File: src/rtl/cla_operand_sequencer.sv
// Registered operand sequencer for the EX-stage CLA adder.
// Single-word ops pick one operand per cycle; multi-word ops latch a
// WORDS x WIDTH operand and issue it low word first, chaining the adder carry.
module cla_operand_sequencer #(
   parameter int unsigned WIDTH = 32,
   parameter int unsigned WORDS = 2,
   parameter int unsigned IDX_W = 1
) (
   input  logic                   clk,
   input  logic                   rst_n,
   input  logic                   in_valid,
   output logic                   in_ready,
   input  logic [2:0]             sel,
   input  logic                   double,
   input  logic [WIDTH-1:0]       inA,
   input  logic [WIDTH*WORDS-1:0] inB,
   input  logic                   cla_cout,
   output logic [WIDTH-1:0]       out,
   output logic                   out_cin,
   output logic                   out_valid,
   output logic [IDX_W-1:0]       word_idx,
   output logic                   out_last
);

   typedef enum logic {
      IDLE  = 1'b0,
      ISSUE = 1'b1
   } state_t;

   localparam logic [IDX_W-1:0] LAST_IDX = IDX_W'(WORDS - 1);
   localparam bit               MULTI    = (WORDS > 1);

   state_t                        state;
   state_t                        state_d;
   logic [WORDS-1:0][WIDTH-1:0]   hold;
   logic [WORDS-1:0][WIDTH-1:0]   hold_d;
   logic [IDX_W-1:0]              cnt;
   logic [IDX_W-1:0]              cnt_d;
   logic [WIDTH-1:0]              out_d;
   logic                          out_cin_d;
   logic                          out_valid_d;
   logic                          out_last_d;
   logic [IDX_W-1:0]              word_idx_d;
   logic                          accept;
   logic                          at_last;

   assign in_ready = (state == IDLE);
   assign accept   = in_valid && in_ready;
   assign at_last  = (cnt == LAST_IDX);

   // State register
   always_ff @(posedge clk) begin
      if (!rst_n) begin
         state <= IDLE;
      end else begin
         state <= state_d;
      end
   end

   // Next-state: a multi-word accept enters ISSUE, the final word returns to IDLE
   always_comb begin
      state_d = state;
      case (state)
         IDLE:    if (accept && double && MULTI) state_d = ISSUE;
         ISSUE:   if (at_last) state_d = IDLE;
         default: state_d = IDLE;
      endcase
   end

   // Next values of the registered outputs, word counter and holding register
   always_comb begin
      out_d       = out;
      out_cin_d   = out_cin;
      word_idx_d  = word_idx;
      out_valid_d = 1'b0;
      out_last_d  = 1'b0;
      cnt_d       = cnt;
      hold_d      = hold;
      case (state)
         IDLE: begin
            if (accept) begin
               out_valid_d = 1'b1;
               out_cin_d   = 1'b0;
               word_idx_d  = '0;
               if (double) begin
                  hold_d     = inB;
                  out_d      = inB[WIDTH-1:0];
                  out_last_d = !MULTI;
                  cnt_d      = MULTI ? IDX_W'(1) : '0;
               end else begin
                  out_d      = (sel == 3'b000) ? inB[WIDTH-1:0] : inA;
                  out_last_d = 1'b1;
               end
            end
         end
         ISSUE: begin
            out_d       = hold[cnt];
            out_cin_d   = cla_cout;
            word_idx_d  = cnt;
            out_valid_d = 1'b1;
            out_last_d  = at_last;
            if (!at_last) cnt_d = cnt + IDX_W'(1);
         end
         default: ;
      endcase
   end

   // Datapath registers
   always_ff @(posedge clk) begin
      if (!rst_n) begin
         out       <= '0;
         out_cin   <= 1'b0;
         out_valid <= 1'b0;
         word_idx  <= '0;
         out_last  <= 1'b0;
         cnt       <= '0;
         hold      <= '0;
      end else begin
         out       <= out_d;
         out_cin   <= out_cin_d;
         out_valid <= out_valid_d;
         word_idx  <= word_idx_d;
         out_last  <= out_last_d;
         cnt       <= cnt_d;
         hold      <= hold_d;
      end
   end

endmodule

File: config.mk
export PLATFORM = asap7
export DESIGN_NAME = cla_operand_sequencer
export DESIGN_NICKNAME = d
export VERILOG_FILES = /design/src/rtl/cla_operand_sequencer.sv
export SDC_FILE = /design/constraint.sdc
export NUM_CORES = 1
export LEC_CHECK = 0
export ABC_AREA = 1
export BUFFER_PORTS_ARGS = -buffer_cell BUFx2_ASAP7_75t_R
export CAP_MARGIN = 10
export CORE_MARGIN = 1
export CORE_UTILIZATION = 43
export CORNER = WC
export DETAILED_ROUTE_END_ITERATION = 7
export GPL_ROUTABILITY_DRIVEN = 1
export MAX_ROUTING_LAYER = M5
export PLACE_DENSITY = 0.66
export SETUP_SLACK_MARGIN = 40.0
export SLEW_MARGIN = 5
export SYNTH_ARGS = -nofsm -noshare
export SYNTH_HDL_FRONTEND = slang
export SYNTH_SLANG_ARGS = --single-unit
File: constraint.sdc
# times in ps, capacitances in fF
create_clock -name clk -period 350 [get_ports clk]
set_clock_uncertainty 20 [all_clocks]
set_input_delay 17.5 -clock clk [delete_from_list [all_inputs] [get_ports clk]]
set_output_delay 17.5 -clock clk [all_outputs]
set_load 2 [all_outputs]
==> flow_summary.toml, run 1 <==
[drt]
wl_m2_um = 771
wl_m3_um = 1130
drt_wl_total_um = 2210
drt_iter0_markers = 94
firstDrtPassIters = 4
wl_m4_um = 182
viasPerCell = 6.39
wl_per_cell_um = 1.88
vias = 7518
drc = 0
postRouteAntennaNets = 0

[final_layout]
drive_above_1_share = 0.567
design_area_sq_um = 119
fin_nets = 1173
final_cell_count_no_fill = 1176
synthToLayoutAreaGrowth_pct = 39.8
num_antenna_cells = 0
fin_util = 0.615

[cts]
clock_latency_ps = 100
cts_buffers = 9
h-tree-depth = 3
cts_root_buf = "BUFx4"
cts_tree = "done"
cts_sinks = 102
path_clk_slew_ps = 47
clockBufferDepth = 2

[worst_setup_path]
path_buf_inv = 3
timing.rr.start = "state"
cpPeakStageDelay_ps = 136
critPathCaptureType = "flop"
r2r_cells = 6
cp.arrival_ps = 431
required_ps = 426
rr_endpoint = "out[22]"
crit_type = "flop to flop"
path_delay_family = "flip-flops"
crit_chain = "INVx2 -> NOR2x2 -> BUFx12f -> BUFx2 -> AOI221x1 -> AOI21x1"
worst_path_max_delay_cell = "DFFHQNx3"
startpoint_type = "flop"
ff2ff_setup_slack_ps = -5
cp_max_fo = 25

[synth]
yosys-top-cells-count = "INVx1, OA21x2, DFFHQNx1"
synth_flop_cell = "DFFHQNx1"
ys_seq_elements = 102
synth_top_area_share = 0.350
synth_top_area_cell = "DFFHQNx1"
synthesis.instances = 665
synth_nets = 769
async_reset_ff_frac = 0
synth_seq_area_share = 0.350
yosys_warnings = 1
yosysUniqueCellTypes = 21
syn_area_per_cell_sq_um = 0.128
yosysMostFrequentCell = "INVx1"
synthTopCellsByArea = "DFFHQNx1, OA21x2, AOI21x1"
synthesis.area_sq_um = 85.1

[min_path]
hold_end = "hold[52]"
hold_class = "primary input to flop"
min_path_cells = 5
hp-start = "inB[52]"

[placed_design]
port_buffers = 140
placed_cell_area_sq_um = 94.7
dp.cells = 882
pre_cts_ws_ps = -12.1
hpwl_um = 1440
gp_congestion = 0.636

[floorplan]
die_x_um = 16.1
die_area_sq_um = 258
die_y_um = 16.1
ios = 141
rows = 51
start_util = 0.440
core_area_sq_um = 193

[sta]
finalSetupTns_ps = -24.6
slew_violations = 0
setup_viol = 14
hold_viol = 0
tightest_slew_ps = 207
fin_ws_ps = -4.99
period_minus_slack_ps = 355
fmax_mhz = 2820
max_slew_margin = 0.354
fin_hold_ws_ps = 6.17
rsz0062_at_grt = "yes"
fin_crit_sh = 1.01

[run]
drv.max_cap_violation_count = 0

[run_status]
status = "finished, violations left"
violations = "negative setup slack"

[global_route]
first_global_vias = 7182
grt_max_degree = 45
grt_pass1_wl_um = 3390
grtUsageTotal = 0.130
grt_overflow = 0

[power_and_ir_drop]
power.static_leakage_nw = 1420
peakVddDrop_mv = 2.25
total_power_mw = 0.696
power-per-cell-area_nw_per_um2 = 5850
[logic make-up (layout without fill, tap and decap cells)]
kind of cell	after synthesis	count (layout)	share of synthesized area
buf+inv	227	636	0.168
flops	102	102	0.350
compound gates	324	324	0.466
simple gates	12	12	0.0164
[flip-flops by register name (all words and copies together), names as in the netlist]
signal,count
at_last,1
out,32
out_last,1
hold,64
word_idx,1
state,1
out_valid,1
out_cin,1
[cell usage in the layout, fill, tap and decap left out, types with 2 or more instances in the layout]
master	instances
BUFx6f	4
BUFx5	3
AOI211x1	32
INVx1	165
OA21x2	130
BUFx2	424
INVx3	3
BUFx3	8
AO21x1	33
OAI21x1	32
BUFx4	9
BUFx10	2
DFFHQNx1	101
AOI21x1	64
AOI221x1	32
INVx2	3
NOR2x1	2
NOR2x2	4
AND3x1	2
BUFx12f	10
AND2x2	2
[worst max-delay path by stage]
stage          slack [ps]  startpoint  cells after the start       end
2_1_floorplan           8       state                      6   out[21]
3_3_place_gp           -8       state                      5  word_idx
3_5_place_dp          -12       state                      5   out[16]
4_1_cts                -2       state                      5    out[6]
5_1_grt               -12       state                      5    out[6]
6_report               -5       state                      6   out[22]
[metal layers]
metal / share of wire / vias up / track usage
M6: 0 / 0 / -
M3: 0.51 / 465 / 0.214
M1: - / 3003 / -
M2: 0.35 / 3927 / 0.213
M4: 0.083 / 123 / 0.0179
M5: 0.054 / 0 / 0.0389
M7: 0 / - / -
[worst reg2reg max path, delay by kind of cell (launching register included)]
| kind | cells | stage delay (ps) |
|---|---|---|
| AOI/OAI and AO/OA | 2 | 50 |
| buffers and inverters | 3 | 112 |
| DFF | 1 | 136 |
| and+or+nand+nor | 1 | 34 |
[where the power goes]
group          switching, mW  total (mW)  internal [mW]  leakage [nW]
clock network         0.0968       0.180         0.0831          39.4
registers            0.00915       0.306          0.297           283
logic                 0.0998       0.209          0.108          1090
[area by class of cell]
cell class,instances,area (sq um)
Clock buffer,12,1.76
Multi-Input combinational cell,336,41.0
Inverter,170,7.57
Tap cell,102,2.97
Timing Repair Buffer,450,35.3
Fill cell,963,74.4
Sequential cell,102,29.8
Clock inverter,4,0.583
[repair_timing]
action,4_1_cts,5_1_grt
gates cloned,0,0
hold buffers,183,92
pin swaps,25,36
endpoints found under the hold margin,99,77
endpoints found under the setup margin,102,103
setup buffers,3,0
gates resized for setup,31,2
Note: power is estimated with default switching activity, not from simulation.
==> run 2, diff against run 1 <==
--- a/config.mk
+++ b/config.mk
@@ -13,6 +13,7 @@
 export CORNER = WC
 export DETAILED_ROUTE_END_ITERATION = 7
 export GPL_ROUTABILITY_DRIVEN = 1
+export GPL_TIMING_DRIVEN = 0
 export MAX_ROUTING_LAYER = M5
 export PLACE_DENSITY = 0.66
 export SETUP_SLACK_MARGIN = 40.0
==> run 2 against run 1 <==
  * The flow still finishes with violations (negative setup slack)
  * Final cell count rose by 3.7%
  * Clock-buffer cell count shrank 1
  * Cell area up 4.3%
  * Sequential share of layout area down 1.1 points
  * Die area unchanged
  * Clock power shrank 8%
  * Fmax up 1.1%
  * Via count rose by 1.5%
  * Critical endpoint is now hold[23]
==> flow_summary.toml, run 2 (same netlist as run 1, synthesis figures left out) <==
[global_route]
grtUsageTotal = 0.135
first_global_vias = 7279
grt_overflow = 0
grt_pass1_wl_um = 3470
grt_max_degree = 18

[drt]
drt_wl_total_um = 2310
drc = 0
firstDrtPassIters = 4
vias = 7628
wl_per_cell_um = 1.89
drt_iter0_markers = 72
postRouteAntennaNets = 0
viasPerCell = 6.25

[cts]
path_clk_slew_ps = 48
cts_sinks = 102
cts_buffers = 9
clockBufferDepth = 2
clock_latency_ps = 98
cts_root_buf = "BUFx4"
h-tree-depth = 3
cts_tree = "done"

[power_and_ir_drop]
total_power_mw = 0.697
peakVddDrop_mv = 2.14
power.static_leakage_nw = 1520
power-per-cell-area_nw_per_um2 = 5620

[placed_design]
gp_congestion = 0.631
port_buffers = 139
hpwl_um = 1540
dp.cells = 906

[final_layout]
num_antenna_cells = 0
synthToLayoutAreaGrowth_pct = 45.8
mostFrequentLayoutCell = "BUFx2"
drive_above_1_share = 0.581
reg_top3 = "hold x64, out x32"
largest_register = "hold"
largest_register_ffs = 64
final_cell_count_no_fill = 1220
final_cell_mix = "BUFx2, INVx1, OA21x2, DFFHQNx1, AOI21x1"
fin_nets = 1217

[sta]
tightest_slew_ps = 112
max_slew_margin = 0.649
finalSetupTns_ps = -1.68
fin_crit_sh = 1.00
hold_viol = 0
fin_ws_ps = -1.30
rsz0062_at_grt = "yes"
fmax_mhz = 2850
fin_hold_ws_ps = 4.09
period_minus_slack_ps = 351
setup_viol = 2
slew_violations = 0

[worst_setup_path]
crit_type = "flop to flop"
ff2ff_setup_slack_ps = -1
cp_max_fo = 10
required_ps = 408
critPathCaptureType = "flop"
rr_endpoint = "hold[23]"
timing.rr.start = "state"
startpoint_type = "flop"
cp.arrival_ps = 409
r2r_cells = 6

[min_path]
hold_class = "primary input to flop"
hp-start = "inA[16]"
hold_end = "out[16]"
min_path_cells = 7

[floorplan]
die_area_sq_um = 258
rows = 51
core_area_sq_um = 193
die_y_um = 16.1
start_util = 0.440
ios = 141
die_x_um = 16.1

[run_status]
violations = "negative setup slack"
status = "finished, violations left"

[run]
drv.max_cap_violation_count = 0
[run 2: cell count changes in the layout (fill, tap and decap cells not counted), moves of 2 or more]
cell,previous run,this run
BUFx4f,1,10
BUFx12f,10,16
INVx2,3,1
BUFx5,3,0
BUFx2,424,447
INVx1,165,167
BUFx10,2,0
BUFx6f,4,13
[run 2: worst max path at each step]
| stage | from | endpoint | slack, ps | cells after the start |
|---|---|---|---|---|
| final | state | hold[23] | -1 | 6 |
| after global routing | state | out[10] | -12 | 7 |
| after CTS | state | out[10] | -0.05 | 7 |
| after detailed placement | state | out[11] | -17 | 5 |
| after global placement | state | out[17] | -11 | 5 |
| after floorplan | state | out[21] | 8 | 6 |
[run 2: power by group]
part / total [mW] / internal [mW] / switching, mW / leakage (nW)
sequential: 0.305 / 0.297 / 0.00824 / 282
combinational: 0.226 / 0.120 / 0.105 / 1200
clock: 0.166 / 0.0694 / 0.0968 / 33.8
[run 2: area by class of cell]
cell class / count / area [sq um]
multi-input combinational: 336 / 41.0
clock buffer: 11 / 1.47
clock inverter: 5 / 0.656
sequential: 102 / 29.7
inverter: 170 / 7.54
tap: 102 / 2.97
fill: 945 / 69.3
timing repair buffer: 437 / 32.4
buffer: 57 / 8.28
[run 2: worst max-delay path: stages (launching register included)]
cell and delay [ps]:
DFFHQNx1 95, BUFx3 37, AND3x4 48, BUFx12f 36, BUFx12f 30, OA21x2 31, OA21x2 31
[run 2: timing repair]
| action | in CTS | in global routing |
|---|---|---|
| gates resized for setup | 29 | 8 |
| hold buffers | 187 | 98 |
| gates cloned | 3 | 1 |
| pin swaps | 31 | 27 |
| endpoints found under the hold margin | 98 | 76 |
| setup buffers | 8 | 1 |
| setup endpoints to repair | 102 | 102 |
[run 2: per-stage QoR]
step / worst slack (ps) / utilization / cell area [sq um]
2_1_floorplan: 7.52 / - / 85.6
3_3_place_gp: -11.4 / 0.511 / 98.7
3_5_place_dp: -16.8 / 0.511 / 98.7
4_1_cts: -0.0499 / 0.602 / 116
5_1_grt: -11.8 / 0.642 / 124
6_report: -1.30 / 0.642 / 124
[run 2: layer usage]
layer  up-vias  wire [um]  global-route usage
M4         107        148              0.0217
M3         367       1190               0.224
M2        4063        867               0.221
M7           -          0                   -
M5           0        100              0.0353
M6           0          0                   -
M1        3091          -                   -
==> run 3, diff against run 2 <==
--- a/config.mk
+++ b/config.mk
@@ -15,7 +15,7 @@
 export GPL_ROUTABILITY_DRIVEN = 1
 export GPL_TIMING_DRIVEN = 0
 export MAX_ROUTING_LAYER = M5
-export PLACE_DENSITY = 0.66
+export PLACE_DENSITY = 0.65
 export SETUP_SLACK_MARGIN = 40.0
 export SLEW_MARGIN = 5
 export SYNTH_ARGS = -nofsm -noshare
==> run 3 against run 2 <==
  * The run still ends with negative setup slack unresolved
  * Non-clock buffer count decreased by 16
  * Cell area decreased by 0.86%
  * Total power decreased by 1.1%
  * Wire length increased by 0.39%
  * Critical endpoint is now hold[28]
  * Highest routed layer unchanged
==> flow_summary.toml, run 3 (same netlist as run 1, synthesis figures left out) <==
[run_status]
status = "finished, violations left"
violations = "negative setup slack"

[sta]
fin_hold_ws_ps = 6.36
fin_ws_ps = -4.77
tightest_slew_ps = 113
slew_violations = 0
fmax_mhz = 2820
hold_viol = 0
period_minus_slack_ps = 355
rsz0062_at_grt = "yes"
max_slew_margin = 0.645
fin_crit_sh = 1.01
setup_viol = 25
finalSetupTns_ps = -58.0

[worst_setup_path]
r2r_cells = 6
cpPeakStageDelay_ps = 96
cp.arrival_ps = 411
worst_path_max_delay_cell = "DFFHQNx1"
cp_max_fo = 10
required_ps = 407
ff2ff_setup_slack_ps = -5
crit_type = "flop to flop"
timing.rr.start = "state"
crit_chain = "BUFx3 -> AND3x4 -> BUFx12f -> BUFx12f -> OA21x2 -> OA21x2"
rr_endpoint = "hold[28]"
startpoint_type = "flop"
critPathCaptureType = "flop"

[floorplan]
core_area_sq_um = 193
rows = 51
die_x_um = 16.1
die_area_sq_um = 258
ios = 141
start_util = 0.440
die_y_um = 16.1

[cts]
cts_root_buf = "BUFx4"
path_clk_slew_ps = 44
h-tree-depth = 3
cts_tree = "done"
clockBufferDepth = 2
cts_buffers = 9
cts_sinks = 102
clock_latency_ps = 98

[final_layout]
drive_above_1_share = 0.576
fin_nets = 1201
mostFrequentLayoutCell = "BUFx2"
largest_register = "hold"
largest_register_ffs = 64
reg_top3 = "hold x64, out x32"
fin_util = 0.636
final_cell_mix = "BUFx2, INVx1, OA21x2, DFFHQNx1, AOI21x1"
num_antenna_cells = 0
synthToLayoutAreaGrowth_pct = 44.6

[drt]
drt_iter0_markers = 84
vias = 7573
wl_per_cell_um = 1.93
viasPerCell = 6.31
postRouteAntennaNets = 0
firstDrtPassIters = 3
drc = 0
drt_wl_total_um = 2320

[power_and_ir_drop]
p_clk_frac = 0.229
power-per-cell-area_nw_per_um2 = 5600
power_frac_seq = 0.443
intPower_mw = 0.489
total_power_mw = 0.689
comb_power_share = 0.328
power.static_leakage_nw = 1520
switching_share = 0.288
peakVddDrop_mv = 2.26
switchingPower_mw = 0.199

[min_path]
hold_class = "primary input to flop"
hold_end = "out[1]"
min_path_cells = 4
hp-start = "rst_n"

[run]
drv.max_cap_violation_count = 0

[global_route]
grt_max_degree = 15
grt_pass1_wl_um = 3560
grtUsageTotal = 0.138
first_global_vias = 7279
grt_overflow = 0

[placed_design]
port_buffers = 139
hpwl_um = 1550
gp_congestion = 0.631
pre_cts_ws_ps = -16.5
==> run 3: changes by cell type in the layout (fill, tap and decap cells not counted), sizes merged <==
cell	change
INV	-4
BUF	-15
CKINVDC	-1
==> run 3: worst max-delay path by stage <==
stage | from | to | slack, ps | cells after the start
finish | state | hold[28] | -5 | 6
global route | state | hold[5] | -15 | 6
CTS | state | out[12] | 3 | 7
detailed placement | state | out[18] | -17 | 5
global placement | state | out[11] | -12 | 5
floorplan | state | out[21] | 8 | 6
==> run 3: cell type report <==
type                       instances  area (sq um)
buffer                            57          8.30
clock buffer                      12          1.68
fill                            1027          70.3
inverter                         170          7.54
multi-input combinational        336          41.1
sequential                       102          29.7
tap                              102          2.97
timing repair buffer             421          31.7
==> run 3: layer usage <==
| metal | wire length [um] | up-vias | GRT usage |
|---|---|---|---|
| M5 | 97 | 0 | 0.0364 |
| M1 | - | 3055 | - |
| M3 | 1190 | 377 | 0.224 |
| M7 | 0 | - | - |
| M4 | 153 | 102 | 0.0173 |
| M6 | 0 | 0 | - |
| M2 | 876 | 4039 | 0.235 |
==> run 3: stage by stage <==
| stage | instances | cell area, sq um |
|---|---|---|
| global placement | 906 | 98.7 |
| detailed placement | 906 | 98.7 |
| CTS | 1116 | 116 |
| global route | 1200 | 123 |
| finish | 1200 | 123 |
| floorplan | 665 | 85.6 |
==> run 3: worst max-delay path, delay by kind of cell (launching register included) <==
kind                   cells  cell delay, ps
and+or+nand+nor            1              49
buffers and inverters      3             107
AOI/OAI and AO/OA          2              62
DFF                        1              96
==> run 3: power groups by stage <==
| stage | Clock [mW] | Sequential [mW] | Combinational [mW] |
|---|---|---|---|
| global route | 0.167 | 0.307 | 0.236 |
| detailed placement | 0 | 0.317 | 0.174 |
| finish | 0.158 | 0.306 | 0.226 |
| CTS | 0.159 | 0.306 | 0.210 |
| floorplan | 0 | 0.316 | 0.131 |
| global placement | 0 | 0.317 | 0.172 |
==> run 3: what timing repair did <==
action / in CTS / in global routing
resized for setup: 29 / 14
setup buffers: 8 / 3
pin swaps: 3 / 17
hold buffers: 187 / 76
setup endpoints to repair: 102 / 103
cloned: 3 / 5
hold endpoints to repair: 98 / 70
